## config.mk

```make
export PLATFORM = ihp-sg13g2
export DESIGN_NAME = gpio_bank
export DESIGN_NICKNAME = d
export VERILOG_FILES = /design/src/rtl/gpio_bank.sv
export SDC_FILE = /design/constraint.sdc
export NUM_CORES = 1
export LEC_CHECK = 0
export CORE_AREA = 35 35 118 121
export CTS_BUF_LIST = sg13g2_buf_16
export CTS_CLUSTER_DIAMETER = 200
export CTS_CLUSTER_SIZE = 6
export DETAILED_ROUTE_END_ITERATION = 8
export DIE_AREA = 0 0 153 156
export DONT_BUFFER_PORTS = 1
export MAX_ROUTING_LAYER = Metal4
export PLACE_DENSITY = 0.73
export SLEW_MARGIN = 30
export SYNTH_ARGS = -nofsm -noshare
export SYNTH_HDL_FRONTEND = slang
export SYNTH_SLANG_ARGS = --single-unit
```

## constraint.sdc

```tcl
create_clock -name clk_i -period 1.3 [get_ports clk_i]
set_clock_uncertainty 0.2 [all_clocks]
set_input_delay 0.065 -clock clk_i [delete_from_list [all_inputs] [get_ports clk_i]]
set_output_delay 0.065 -clock clk_i [all_outputs]
set_load 0.005 [all_outputs]
```

## src/rtl/gpio_bank.sv

```systemverilog
// Multi-pin GPIO bank: output/OE registers, synchronised inputs, edge-detect interrupts.
// Optional debounce filter on the input path enabled by GPIO_BANK_DEBOUNCE_EN.
module gpio_bank #(
   parameter int WIDTH           = 8,
   parameter int SYNC_STAGES     = 2,
   parameter int DEBOUNCE_CYCLES = 4
) (
   input  logic                 clk_i,
   input  logic                 rst_i,
   input  logic [WIDTH-1:0]     gpio_in_i,
   output logic [WIDTH-1:0]     gpio_out_o,
   output logic [WIDTH-1:0]     gpio_oe_o,
   input  logic                 out_wr_i,
   input  logic [WIDTH-1:0]     out_wdata_i,
   input  logic [WIDTH-1:0]     out_set_i,
   input  logic [WIDTH-1:0]     out_clr_i,
   input  logic                 oe_wr_i,
   input  logic [WIDTH-1:0]     oe_wdata_i,
   input  logic [2*WIDTH-1:0]   irq_mode_i,
   input  logic [WIDTH-1:0]     irq_clr_i,
   output logic [WIDTH-1:0]     gpio_sync_o,
   output logic [WIDTH-1:0]     irq_pending_o,
   output logic                 irq_o
);

   if (WIDTH < 1 || WIDTH > 32) begin : g_bad_width
      $error("gpio_bank: WIDTH out of range");
   end
   if (SYNC_STAGES < 2 || SYNC_STAGES > 4) begin : g_bad_sync
      $error("gpio_bank: SYNC_STAGES out of range");
   end
   if (DEBOUNCE_CYCLES < 1 || DEBOUNCE_CYCLES > 255) begin : g_bad_deb
      $error("gpio_bank: DEBOUNCE_CYCLES out of range");
   end

   localparam int VW = $clog2(SYNC_STAGES + 2);
   localparam logic [VW-1:0] VLD_MAX = VW'(SYNC_STAGES + 1);

   logic [WIDTH-1:0] out_q, out_next, oe_q;
   logic [SYNC_STAGES-1:0][WIDTH-1:0] sync_q;
   logic [WIDTH-1:0] sync_raw, filt, prev_q, pend_q;
   logic [WIDTH-1:0] rise, fall, det;
   logic [VW-1:0]    vld_cnt_q;
   logic             edge_en, irq_q;

   // Clear is applied last so it beats both a write and a set on the same bit.
   always_comb begin
      out_next = out_wr_i ? out_wdata_i : out_q;
      out_next = (out_next | out_set_i) & ~out_clr_i;
   end

   always_ff @(posedge clk_i or posedge rst_i) begin
      if (rst_i) begin
         out_q <= '0;
         oe_q  <= '0;
      end else begin
         out_q <= out_next;
         if (oe_wr_i) oe_q <= oe_wdata_i;
      end
   end

   always_ff @(posedge clk_i or posedge rst_i) begin
      if (rst_i) sync_q <= '0;
      else       sync_q <= {sync_q[SYNC_STAGES-2:0], gpio_in_i};
   end

   assign sync_raw = sync_q[SYNC_STAGES-1];

`ifdef GPIO_BANK_DEBOUNCE_EN
   localparam int DW = $clog2(DEBOUNCE_CYCLES + 1);
   localparam logic [DW-1:0] DB_LAST = DW'(DEBOUNCE_CYCLES - 1);

   logic [WIDTH-1:0][DW-1:0] db_cnt_q;
   logic [WIDTH-1:0]         filt_q;

   // A pin's filtered value follows the synchroniser only after it has
   // disagreed for DEBOUNCE_CYCLES consecutive cycles.
   always_ff @(posedge clk_i or posedge rst_i) begin
      if (rst_i) begin
         db_cnt_q <= '0;
         filt_q   <= '0;
      end else begin
         for (int i = 0; i < WIDTH; i++) begin
            if (sync_raw[i] == filt_q[i]) begin
               db_cnt_q[i] <= '0;
            end else if (db_cnt_q[i] == DB_LAST) begin
               filt_q[i]   <= sync_raw[i];
               db_cnt_q[i] <= '0;
            end else begin
               db_cnt_q[i] <= db_cnt_q[i] + 1'b1;
            end
         end
      end
   end

   assign filt = filt_q;
`else
   assign filt = sync_raw;
`endif

   // Edges stay masked until the synchroniser and prev register hold real data.
   always_ff @(posedge clk_i or posedge rst_i) begin
      if (rst_i)                   vld_cnt_q <= '0;
      else if (vld_cnt_q != VLD_MAX) vld_cnt_q <= vld_cnt_q + 1'b1;
   end

   assign edge_en = (vld_cnt_q == VLD_MAX);
   assign rise    = filt & ~prev_q;
   assign fall    = ~filt & prev_q;

   always_comb begin
      det = '0;
      for (int i = 0; i < WIDTH; i++) begin
         det[i] = edge_en & ((irq_mode_i[2*i] & rise[i]) | (irq_mode_i[2*i+1] & fall[i]));
      end
   end

   always_ff @(posedge clk_i or posedge rst_i) begin
      if (rst_i) begin
         prev_q <= '0;
         pend_q <= '0;
         irq_q  <= 1'b0;
      end else begin
         prev_q <= filt;
         pend_q <= (pend_q & ~irq_clr_i) | det;
         irq_q  <= |pend_q;
      end
   end

   assign gpio_out_o    = out_q;
   assign gpio_oe_o     = oe_q;
   assign gpio_sync_o   = filt;
   assign irq_pending_o = pend_q;
   assign irq_o         = irq_q;

endmodule

```

==> results of run 1 <==
==> logic make-up after synthesis <==
group	count (synthesis)
flops	51
simple gates	38
compound gates	32
buf+inv	19
mux	8
==> critical path, cell delays in order, from the launching register on <==
cell,delay [ns]
dfrbpq_1,0.22
nor2b_1,0.13
a22oi_1,0.08
o21ai_1,0.12
dlygate4sd3_1,0.41
==> state kept, by name (all words and copies together) (netlist names) <==
register	cells
vld_cnt_q	2
gpio_sync_o	8
prev_q	8
sync_q	8
irq_o	1
gpio_out_o	8
irq_pending_o	8
gpio_oe_o	8
==> cells in the mapped netlist, drive strengths merged <==
| cell | count | area, um^2 |
|---|---|---|
| inv | 9 | 49.0 |
| or2 | 1 | 9.07 |
| a22oi | 8 | 86.8 |
| nand2 | 2 | 18.1 |
| buf | 10 | 127 |
| o21ai | 16 | 145 |
| a21oi | 8 | 72.6 |
| dfrbpq | 51 | 2500 |
| mux2 | 8 | 145 |
| nand2b | 17 | 165 |
| nor4 | 2 | 21.8 |
| nor2b | 16 | 145 |
==> through the flow <==
step / instance area [um^2] / instances / utilization, % / hold slack, ns
detailed placement: 3430 / 147 / 50.0 / -0.102
finish: 4900 / 224 / 71.4 / -0.00324
global route: 4900 / 224 / 71.4 / 0.00336
global placement: 3430 / 147 / 50.0 / -0.102
floorplan: 3490 / 148 / - / -0.103
CTS: 4900 / 224 / 71.3 / 0.00190
==> final cells by class <==
class	instances	area, um^2	share of cell area (%)
Clock buffer	9	408	8.33
Multi-Input combinational cell	78	809	16.5
Clock inverter	5	27.2	0.555
Timing Repair Buffer	72	1100	22.5
Inverter	9	50.8	1.04
Sequential cell	51	2500	51.1
==> final timing paths <==
kind / startpoint / to / depth (start not counted)
worst max-delay path: gpio_sync_o[4]$_DFF_PP0_ / irq_pending_o[4]$_DFF_PP0_ / 4
worst min-delay path: sync_q[4]$_DFF_PP0_ / gpio_sync_o[4]$_DFF_PP0_ / 0
worst max register to register: gpio_sync_o[4]$_DFF_PP0_ / irq_pending_o[4]$_DFF_PP0_ / 4
worst min register to register: sync_q[4]$_DFF_PP0_ / gpio_sync_o[4]$_DFF_PP0_ / 0
max in group asynchronous: rst_i / gpio_sync_o[4]$_DFF_PP0_ / 4
min in group asynchronous: rst_i / gpio_out_o[4]$_DFF_PP0_ / 2
==> power breakdown <==
group,switching [uW],internal (uW)
clock network,447,1020
registers,62.0,2190
logic,68.2,191
total,577,3400
==> routing by layer <==
| metal | up-vias | global-route usage [%] | routed length, um |
|---|---|---|---|
| Metal1 | 684 | - | - |
| Metal2 | 605 | 13.5 | 5240 |
| Metal3 | 5 | 8.06 | 3920 |
| Metal4 | 0 | 0 | 12 |
| Metal5 | - | - | 0 |
==> what timing repair did <==
action                     4_1_cts  5_1_grt
setup endpoints to repair        0        2
hold buffers                    63        0
resized for setup                0        2
hold endpoints to repair        43        0
==> metrics.txt, run 1 <==
wire per inst=41.0 um; final wirelength=9180 um; pre-CTS setup slack=0.409 ns; CTS H-tree depth=3; final slew viol count=0; multiplexer share of the synthesized area=4.17%; starting density of the core=50.7%; Worst Path Required=1.14 ns; CP Max Fanout=4; setup TNS=0 ns; max-fanout violation count=0; commonest non-fill, non-tap cell in the layout=dlygate4sd3_1; DR iter-0 viols=58; Crit Path Class=reg2reg; Final min period=1.27 ns; Congestion Overflow GR=0; maximum vdd ir drop=0.00605 V; Antenna diodes=0; nets=289; post-synthesis xor/xnor area fraction=0%; Fmax=787 MHz; Die H=156 um; first drt pass iteration count=4; main combinational cell family by area after synthesis=simple AND/OR/NAND/NOR gates; proportion of layout cells with a drive suffix above 1=7.59%; Compound-Gate Fraction of Synth Area=8.74%; Vias=1294; Min Hold Slack=-0.00324 ns; outcome=finished with violations; I/O Pins=101; PD cells=812 mW/mm^2; postcts setup bufs=0; hold violation count in the final report=2; initial antenna violation count=0; Clock Path Buffers=2; most frequent cells in the layout=63 x dlygate4sd3_1, 49 x dfrbpq_1, 16 x nor2b_1, 16 x o21ai_1, 15 x nand2b_1; Syn. warnings=1; vias in the first global route=1435; Clk Latency, worst-skew pair=0.16 ns; sequential-to-total area share from yosys stat=71.7%; max-cap viol count=0; violated checks=hold timing; Detail Placement HPWL=6970 um; global-route wire length before repair=13000 um; critical path arrival=1.11 ns; GRT Total Usage=7.26%; ANT nets after route=0; Tap Count=0; die area=0.0239 mm^2; Post-route DRC=0; TritonCTS clock tree=built; R2R setup slack=0.03 ns; fin crit share=97.8%; Final Worst Setup Slack=0.0291 ns; slew margin rel.=91.1%; #FFs+latches synth=51; LEAKAGE=0.177 uW; Setup Viol. Count Final=0; Clock Sink Count=51; post-synth net total=216; Worst Max-Slew Pin Slew=0.223 ns; Via density=5.78; Critical Path Source Type=flop; Cell Rows=22; largest net degree at the start of global routing=17; synth unique cells=16; cells after synthesis=148; Root Buffer=buf_16; synthesis-to-finish area growth=40.7%; syn_area_per_cell=23.5 um^2; Core ar.=0.00687 mm^2; Syn Std Cell Area=0.00348 mm^2; Fillers=265; clock slew at reported path FFs=0.02 ns; total CTS buffers=9; I/O Buffers=0; crit end category=flop; simple-gate area share of the yosys netlist=10.3%; Overall Power=3980 uW; die width=153 um; hold crit path type=reg2reg; RSZ-0062 raised after global routing=false; Placer Congestion=0.756
(Power assumes the default switching activity.)
==> run 2, diff against run 1 <==
--- a/config.mk
+++ b/config.mk
@@ -5,15 +5,15 @@
 export SDC_FILE = /design/constraint.sdc
 export NUM_CORES = 1
 export LEC_CHECK = 0
-export CORE_AREA = 35 35 118 121
+export CORE_AREA = 35 35 116 119
 export CTS_BUF_LIST = sg13g2_buf_16
 export CTS_CLUSTER_DIAMETER = 200
 export CTS_CLUSTER_SIZE = 6
 export DETAILED_ROUTE_END_ITERATION = 8
-export DIE_AREA = 0 0 153 156
+export DIE_AREA = 0 0 151 154
 export DONT_BUFFER_PORTS = 1
 export MAX_ROUTING_LAYER = Metal4
-export PLACE_DENSITY = 0.73
+export PLACE_DENSITY = 0.74
 export SLEW_MARGIN = 30
 export SYNTH_ARGS = -nofsm -noshare
 export SYNTH_HDL_FRONTEND = slang
==> constraint.sdc (replaced) <==
create_clock -name clk_i -period 1.4 [get_ports clk_i]
set_clock_uncertainty 0.2 [all_clocks]
set_input_delay 0.07 -clock clk_i [delete_from_list [all_inputs] [get_ports clk_i]]
set_output_delay 0.07 -clock clk_i [all_outputs]
set_load 0.005 [all_outputs]
==> metrics.txt, run 2 (synthesized netlist as in run 1, its figures left out) <==
Core ar.=0.00640 mm^2 (-6.8%); Via density=5.83 (+0.94%); vias in the first global route=1445 (+0.70%); PD cells=749 mW/mm^2 (-7.7%); TritonCTS clock tree=built; hold violation count in the final report=0 (-2); Clock Path Buffers=2 (unchanged); largest net degree at the start of global routing=17 (unchanged); proportion of layout cells with a drive suffix above 1=7.11% (-0.48 points); Root Buffer=buf_16; clock slew at reported path FFs=0.02 ns (about the same); die area=0.0233 mm^2 (-2.6%); Sw Ratio=14.3% (-0.24 points); global-route wire length before repair=12700 um (-2.0%); GRT Total Usage=7.28% (+0.023 points); Congestion Overflow GR=0 (unchanged); final slew viol count=0 (unchanged); max-cap viol count=0 (unchanged); P_sw=525 uW (-8.9%); total CTS buffers=9 (unchanged); crit end category=flop; die width=151 um (-1.3%); postcts setup bufs=0 (unchanged); RSZ-0062 raised after global routing=false; most frequent cells in the layout=65 x dlygate4sd3_1, 51 x dfrbpq_1, 16 x nor2b_1, 16 x o21ai_1, 15 x nand2b_1; Final min period=1.25 ns (-0.0197 ns); Register Area=0.00250 mm^2 (-0.15%); Critical Path, Cell by Cell=nor2b_1, a22oi_1, o21ai_1, dlygate4sd3_1; I/O Buffers=0 (unchanged); Tap Count=0 (unchanged); first drt pass iteration count=4 (unchanged); cell-internal power=3160 uW (-7.1%); final wirelength=9140 um (-0.38%); Setup Viol. Count Final=0 (unchanged); synthesis-to-finish area growth=41.2%; Clock Sink Count=51 (unchanged); combinational share of power=6.7% (+0.2 points); Clk Latency, worst-skew pair=0.16 ns (about the same); cell family with most CP delay=buffers and inverters; max-fanout violation count=0 (unchanged); I/O Pins=101 (unchanged); nets=290 (+0.35%); crit path max-delay cell type=dlygate4sd3_1; Multi-input gate area=809 um^2 (unchanged); Placer Congestion=0.740 (-2.1%); initial antenna violation count=0 (unchanged); commonest non-fill, non-tap cell in the layout=dlygate4sd3_1; fin util=76.8% (+5.5 points); CTS H-tree depth=3 (unchanged); placed instance area=0.00342 mm^2 (-0.32%); Vias=1312 (+1.4%); Worst Path Required=1.24 ns (+0.10 ns); sequential share of power=56.8% (about the same); Fmax=799 MHz (+1.6%); Antenna diodes=0 (unchanged); LEAKAGE=0.152 uW (-14%); Fillers=210 (-21%); wire per inst=40.6 um (-0.82%); Post-route DRC=0 (unchanged); final instance area=0.00492 mm^2 (+0.37%); hold crit path type=reg2reg; Die H=154 um (-1.3%); Worst Max-Slew Pin Slew=0.222 ns (-0.000224 ns); critical path arrival=1.09 ns (-0.02 ns); maximum vdd ir drop=0.00672 V (+11%); Crit Path Class=reg2reg; Buf+Inv Stages, Crit Path=1 (unchanged); DR iter-0 viols=58 (unchanged); setup TNS=0 ns (unchanged); Critical Path Source Type=flop; starting density of the core=54.4% (+3.7 points); share of power burned in the clock network=36.6% (-0.2 points); slowest cell delay on critical path=0.40 ns (about the same); fin crit share=89.4% (-8.4 points); slew margin rel.=91.1% (about the same); ANT nets after route=0 (unchanged); Detail Placement HPWL=6680 um (-4.1%); outcome=completed; CP Max Fanout=4 (unchanged); Cell Rows=21 (-4.5%)
run 2: cell count changes in the layout (fill, tap and decap cells not counted), moves of 2 or more:
cell,before,now
buf_2,1,4
dfrbpq_2,2,0
dfrbpq_1,49,51
buf_1,7,4
dlygate4sd3_1,63,65
run 2: cell type report:
type,count,share of cell area (%)
multi-input combinational,78,16.5
clock buffer,9,8.30
clock inverter,5,0.553
timing repair buffer,73,22.9
inverter,9,0.996
sequential,51,50.8
run 2: power groups by stage:
stage | Sequential (uW) | Clock [uW] | Combinational [uW]
after floorplan | 2080 | 0 | 94.2
final | 2090 | 1350 | 245
after global placement | 2100 | 0 | 91.2
after detailed placement | 2110 | 0 | 96.2
after CTS | 2090 | 1370 | 236
after global routing | 2100 | 1410 | 263
run 2: stage by stage:
stage / hold WS (ns) / instances / power, uW / setup slack (ns)
after floorplan: -0.0978 / 148 / 2170 / 0.0298
after global placement: -0.0972 / 146 / 2200 / 0.520
after detailed placement: -0.0973 / 146 / 2200 / 0.479
after CTS: 0.0523 / 225 / 3700 / 0.166
after global routing: 0.0668 / 225 / 3780 / 0.0542
final: 0.0465 / 225 / 3680 / 0.149
run 2: metal layers:
metal / GRT usage [%] / part of all wire [%] / wire, um
Metal2: 13.4 / 56 / 5110
Metal3: 8.21 / 42 / 3870
Metal4: 0 / 1.8 / 162
Metal5: - / 0 / 0
run 2: final timing paths:
path / from / cells past startpoint / slack [ns] / endpoint
setup / recovery: gpio_sync_o[4]$_DFF_PP0_ / 4 / 0.15 / irq_pending_o[4]$_DFF_PP0_
hold / removal: gpio_sync_o[6]$_DFF_PP0_ / 0 / 0.05 / prev_q[6]$_DFF_PP0_
max in group asynchronous: rst_i / 4 / 0.28 / irq_pending_o[3]$_DFF_PP0_
hold reg to reg: gpio_sync_o[6]$_DFF_PP0_ / 0 / 0.05 / prev_q[6]$_DFF_PP0_
min in group asynchronous: rst_i / 2 / 0.36 / gpio_oe_o[7]$_DFFE_PP0P_
setup reg to reg: gpio_sync_o[4]$_DFF_PP0_ / 4 / 0.15 / irq_pending_o[4]$_DFF_PP0_
run 2: repair_timing:
| action | in CTS | in global routing |
|---|---|---|
| resized for setup | 0 | 0 |
| hold buffers | 65 | 0 |
| endpoints found under the setup margin | 0 | 0 |
| endpoints found under the hold margin | 44 | 0 |
==> run 3, diff against run 2 <==
--- a/config.mk
+++ b/config.mk
@@ -5,15 +5,15 @@
 export SDC_FILE = /design/constraint.sdc
 export NUM_CORES = 1
 export LEC_CHECK = 0
-export CORE_AREA = 35 35 116 119
+export ABC_AREA = 1
+export CORE_AREA = 35 35 134 137
 export CTS_BUF_LIST = sg13g2_buf_16
 export CTS_CLUSTER_DIAMETER = 200
 export CTS_CLUSTER_SIZE = 6
 export DETAILED_ROUTE_END_ITERATION = 8
-export DIE_AREA = 0 0 151 154
+export DIE_AREA = 0 0 169 172
 export DONT_BUFFER_PORTS = 1
 export MAX_ROUTING_LAYER = Metal4
-export PLACE_DENSITY = 0.74
 export SLEW_MARGIN = 30
 export SYNTH_ARGS = -nofsm -noshare
 export SYNTH_HDL_FRONTEND = slang
==> metrics.txt, run 3 <==
RSZ-0062 raised after global routing=false; Antenna diodes=0 (unchanged); Critical R2R Capture=irq_pending_o[5]$_DFF_PP0_; outcome=completed; top cells by area, synth=dfrbpq_1 66%, nand2_1 8.3%, a21oi_2 6.2%; DR iter-0 viols=30 (-48%); slew margin rel.=90.3% (-0.80 points); die width=169 um (+12%); synth unique cells=13 (-3); max-fanout violation count=0 (unchanged); I/O Buffers=0 (unchanged); clock slew at reported path FFs=0.02 ns (about the same); Buf+Inv Stages, Crit Path=4 (+3); Hold Buf Count CTS=65 (unchanged); cells after synthesis=175 (+18%); Clk Latency, worst-skew pair=0.16 ns (about the same); Fillers=508 (+140%); FF-to-FF Start=vld_cnt_q[1]$_DFFE_PP0P_; Cell Rows=26 (+24%); Core ar.=0.00972 mm^2 (+52%); Die H=172 um (+12%); Clock Path Buffers=2 (unchanged); Critical Path, Cell by Cell=dlygate4sd3_1, inv_1, buf_1, buf_2; WHS Endpoint=prev_q[1]$_DFF_PP0_; maximum vdd ir drop=0.00509 V (-24%); crit path max-delay cell type=dlygate4sd3_1; #FFs+latches synth=51 (unchanged); placed instance area=0.00369 mm^2 (+7.7%); largest net degree at the start of global routing=10 (-7); TritonCTS clock tree=built; Syn. warnings=1 (unchanged); Synth top cells by count=51 x dfrbpq_1, 43 x nand2_1, 18 x inv_1; Root Buffer=buf_16; top-area cell type share of the netlist area=66.3% (-5.4 points); Tap Count=0 (unchanged); fin crit share=82.6% (-6.7 points); PD cells=713 mW/mm^2 (-4.9%); final wirelength=9160 um (+0.20%); slowest cell delay on critical path=0.36 ns (-0.04 ns); syn_area_per_cell=21.5 um^2 (-8.6%); Overall Power=3690 uW (+0.25%); Metal3 wire len=4520 um (+17%); Finished Layout Cells=253 (+12%); hold violation count in the final report=0 (unchanged); final instance area=0.00518 mm^2 (+5.4%); GRT Total Usage=5.96% (-1.3 points); Critical Path Source Type=input port; die area=0.0291 mm^2 (+25%); ANT nets after route=0 (unchanged); Final min period=1.16 ns (-0.0943 ns); fin util=53.3% (-24 points); most frequent cell after synthesis=dfrbpq_1; CP Max Fanout=8 (+4); Worst Max-Slew Pin Slew=0.242 ns (+0.0200 ns); proportion of layout cells with a drive suffix above 1=15.8% (+8.7 points); hold_sp=gpio_sync_o[1]$_DFF_PP0_; hold crit path type=reg2reg; max-cap viol count=0 (unchanged); CTS H-tree depth=3 (unchanged); cell count of the worst reg-to-reg path=5 (+1); crit end category=async pin; DP Cell Count=174 (+19%); Post-route DRC=0 (unchanged); hold path cells=0 (unchanged); Detail Placement HPWL=7110 um (+6.5%); Placer Congestion=0.716 (-3.3%); vias in the first global route=1547 (+7.1%); Register Area=0.00250 mm^2 (unchanged); Post-synth top flop=dfrbpq_1; Syn Std Cell Area=0.00377 mm^2 (+8.1%); R2R setup slack=0.24 ns (+0.09 ns); I/O Pins=101 (unchanged); final slew viol count=0 (unchanged); postcts setup bufs=0 (unchanged); Via density=5.43 (-6.9%); starting density of the core=38.8% (-16 points); most frequent cells in the layout=65 x dlygate4sd3_1, 51 x dfrbpq_1, 43 x nand2_1, 23 x inv_1, 16 x a21oi_2; wire per inst=36.2 um (-11%); DR WL Metal4=58 um (-64%); Fmax=864 MHz (+8.2%); Setup Viol. Count Final=0 (unchanged); nets=318 (+9.7%); Multi-input gate area=976 um^2 (+21%); Post-CTS Resized=0 (unchanged); Metal2 WL=4580 um (-10%); synthesis-to-finish area growth=37.6%; Vias=1374 (+4.7%); Worst Path Required=1.21 ns (-0.03 ns); dominant cell type by area after synthesis=dfrbpq_1; first drt pass iteration count=4 (unchanged); LEAKAGE=0.336 uW (+120%); commonest non-fill, non-tap cell in the layout=dlygate4sd3_1; post-synth net total=243 (+13%); Crit Path Class=in2async; setup TNS=0 ns (unchanged); critical path arrival=0.97 ns (-0.12 ns); global-route wire length before repair=12900 um (+1.3%); initial antenna violation count=0 (unchanged); Congestion Overflow GR=0 (unchanged); cell family with most CP delay=buffers and inverters; sequential-to-total area share from yosys stat=66.3% (-5.4 points); Clock Sink Count=51 (unchanged); total CTS buffers=9 (unchanged)
[run 3: changes by cell type after synthesis, moves of 7 or more]
cell,before,now
nand2b_1,15,8
nand2_2,1,9
a21oi_1,8,0
inv_1,9,18
o21ai_1,16,0
nand2_1,1,43
nor2b_1,16,0
nand3_1,0,8
a21oi_2,0,16
a22oi_1,8,0
[run 3: power by group]
group	switching, uW	internal, uW	total, uW
clock network	411	944	1360
registers	60.3	2030	2090
logic	73.6	177	251
[run 3: how the worst max path moves through the flow]
stage | endpoint | slack (ns) | cells past startpoint | from
after global placement | prev_q[0]$_DFF_PP0_ | 0.45 | 3 | rst_i
final | vld_cnt_q[0]$_DFFE_PP0P_ | 0.24 | 4 | rst_i
after CTS | vld_cnt_q[0]$_DFFE_PP0P_ | 0.23 | 4 | rst_i
after detailed placement | irq_pending_o[4]$_DFF_PP0_ | 0.43 | 3 | rst_i
after floorplan | gpio_oe_o[0]$_DFFE_PP0P_ | 0.03 | 1 | rst_i
after global routing | vld_cnt_q[0]$_DFFE_PP0P_ | 0.16 | 4 | rst_i
[run 3: worst register-to-register path: stages (launching register included)]
cell and delay [ns]:
dfrbpq_1 0.19, nand2_2 0.07, inv_4 0.07, nand3_1 0.10
nand2_1 0.05, dlygate4sd3_1 0.37
[run 3: area by class of cell]
| type | count | share of cell area [%] |
|---|---|---|
| Timing Repair Buffer | 74 | 21.8 |
| Clock buffer | 9 | 7.88 |
| Inverter | 20 | 2.77 |
| Multi-Input combinational cell | 94 | 18.8 |
| Sequential cell | 51 | 48.2 |
| Clock inverter | 5 | 0.525 |
[run 3: cells by family (layout without fill, tap and decap cells)]
family / after synthesis / in the layout / share of synthesized area, %
flip-flops: 51 / 51 / 66.3
multiplexers: 8 / 8 / 3.85
buffers and inverters: 30 / 108 / 7.76
AO/OA/AOI/OAI: 16 / 16 / 6.17
AND/OR/NAND/NOR: 70 / 70 / 15.9
[run 3: metrics by stage]
step                worst slack (ns)  hold WS [ns]
finish                         0.243        0.0595
global route                   0.164        0.0674
CTS                            0.227        0.0711
detailed placement             0.430       -0.0973
global placement               0.454       -0.0972
floorplan                     0.0298       -0.0978
[run 3: routing by layer]
| metal | track usage (%) | share of wire, % | vias up |
|---|---|---|---|
| Metal2 | 10.0 | 50 | 618 |
| Metal3 | 7.45 | 49 | 11 |
| Metal5 | - | 0 | - |
| Metal4 | 0 | 0.63 | 0 |
| Metal1 | - | - | 745 |
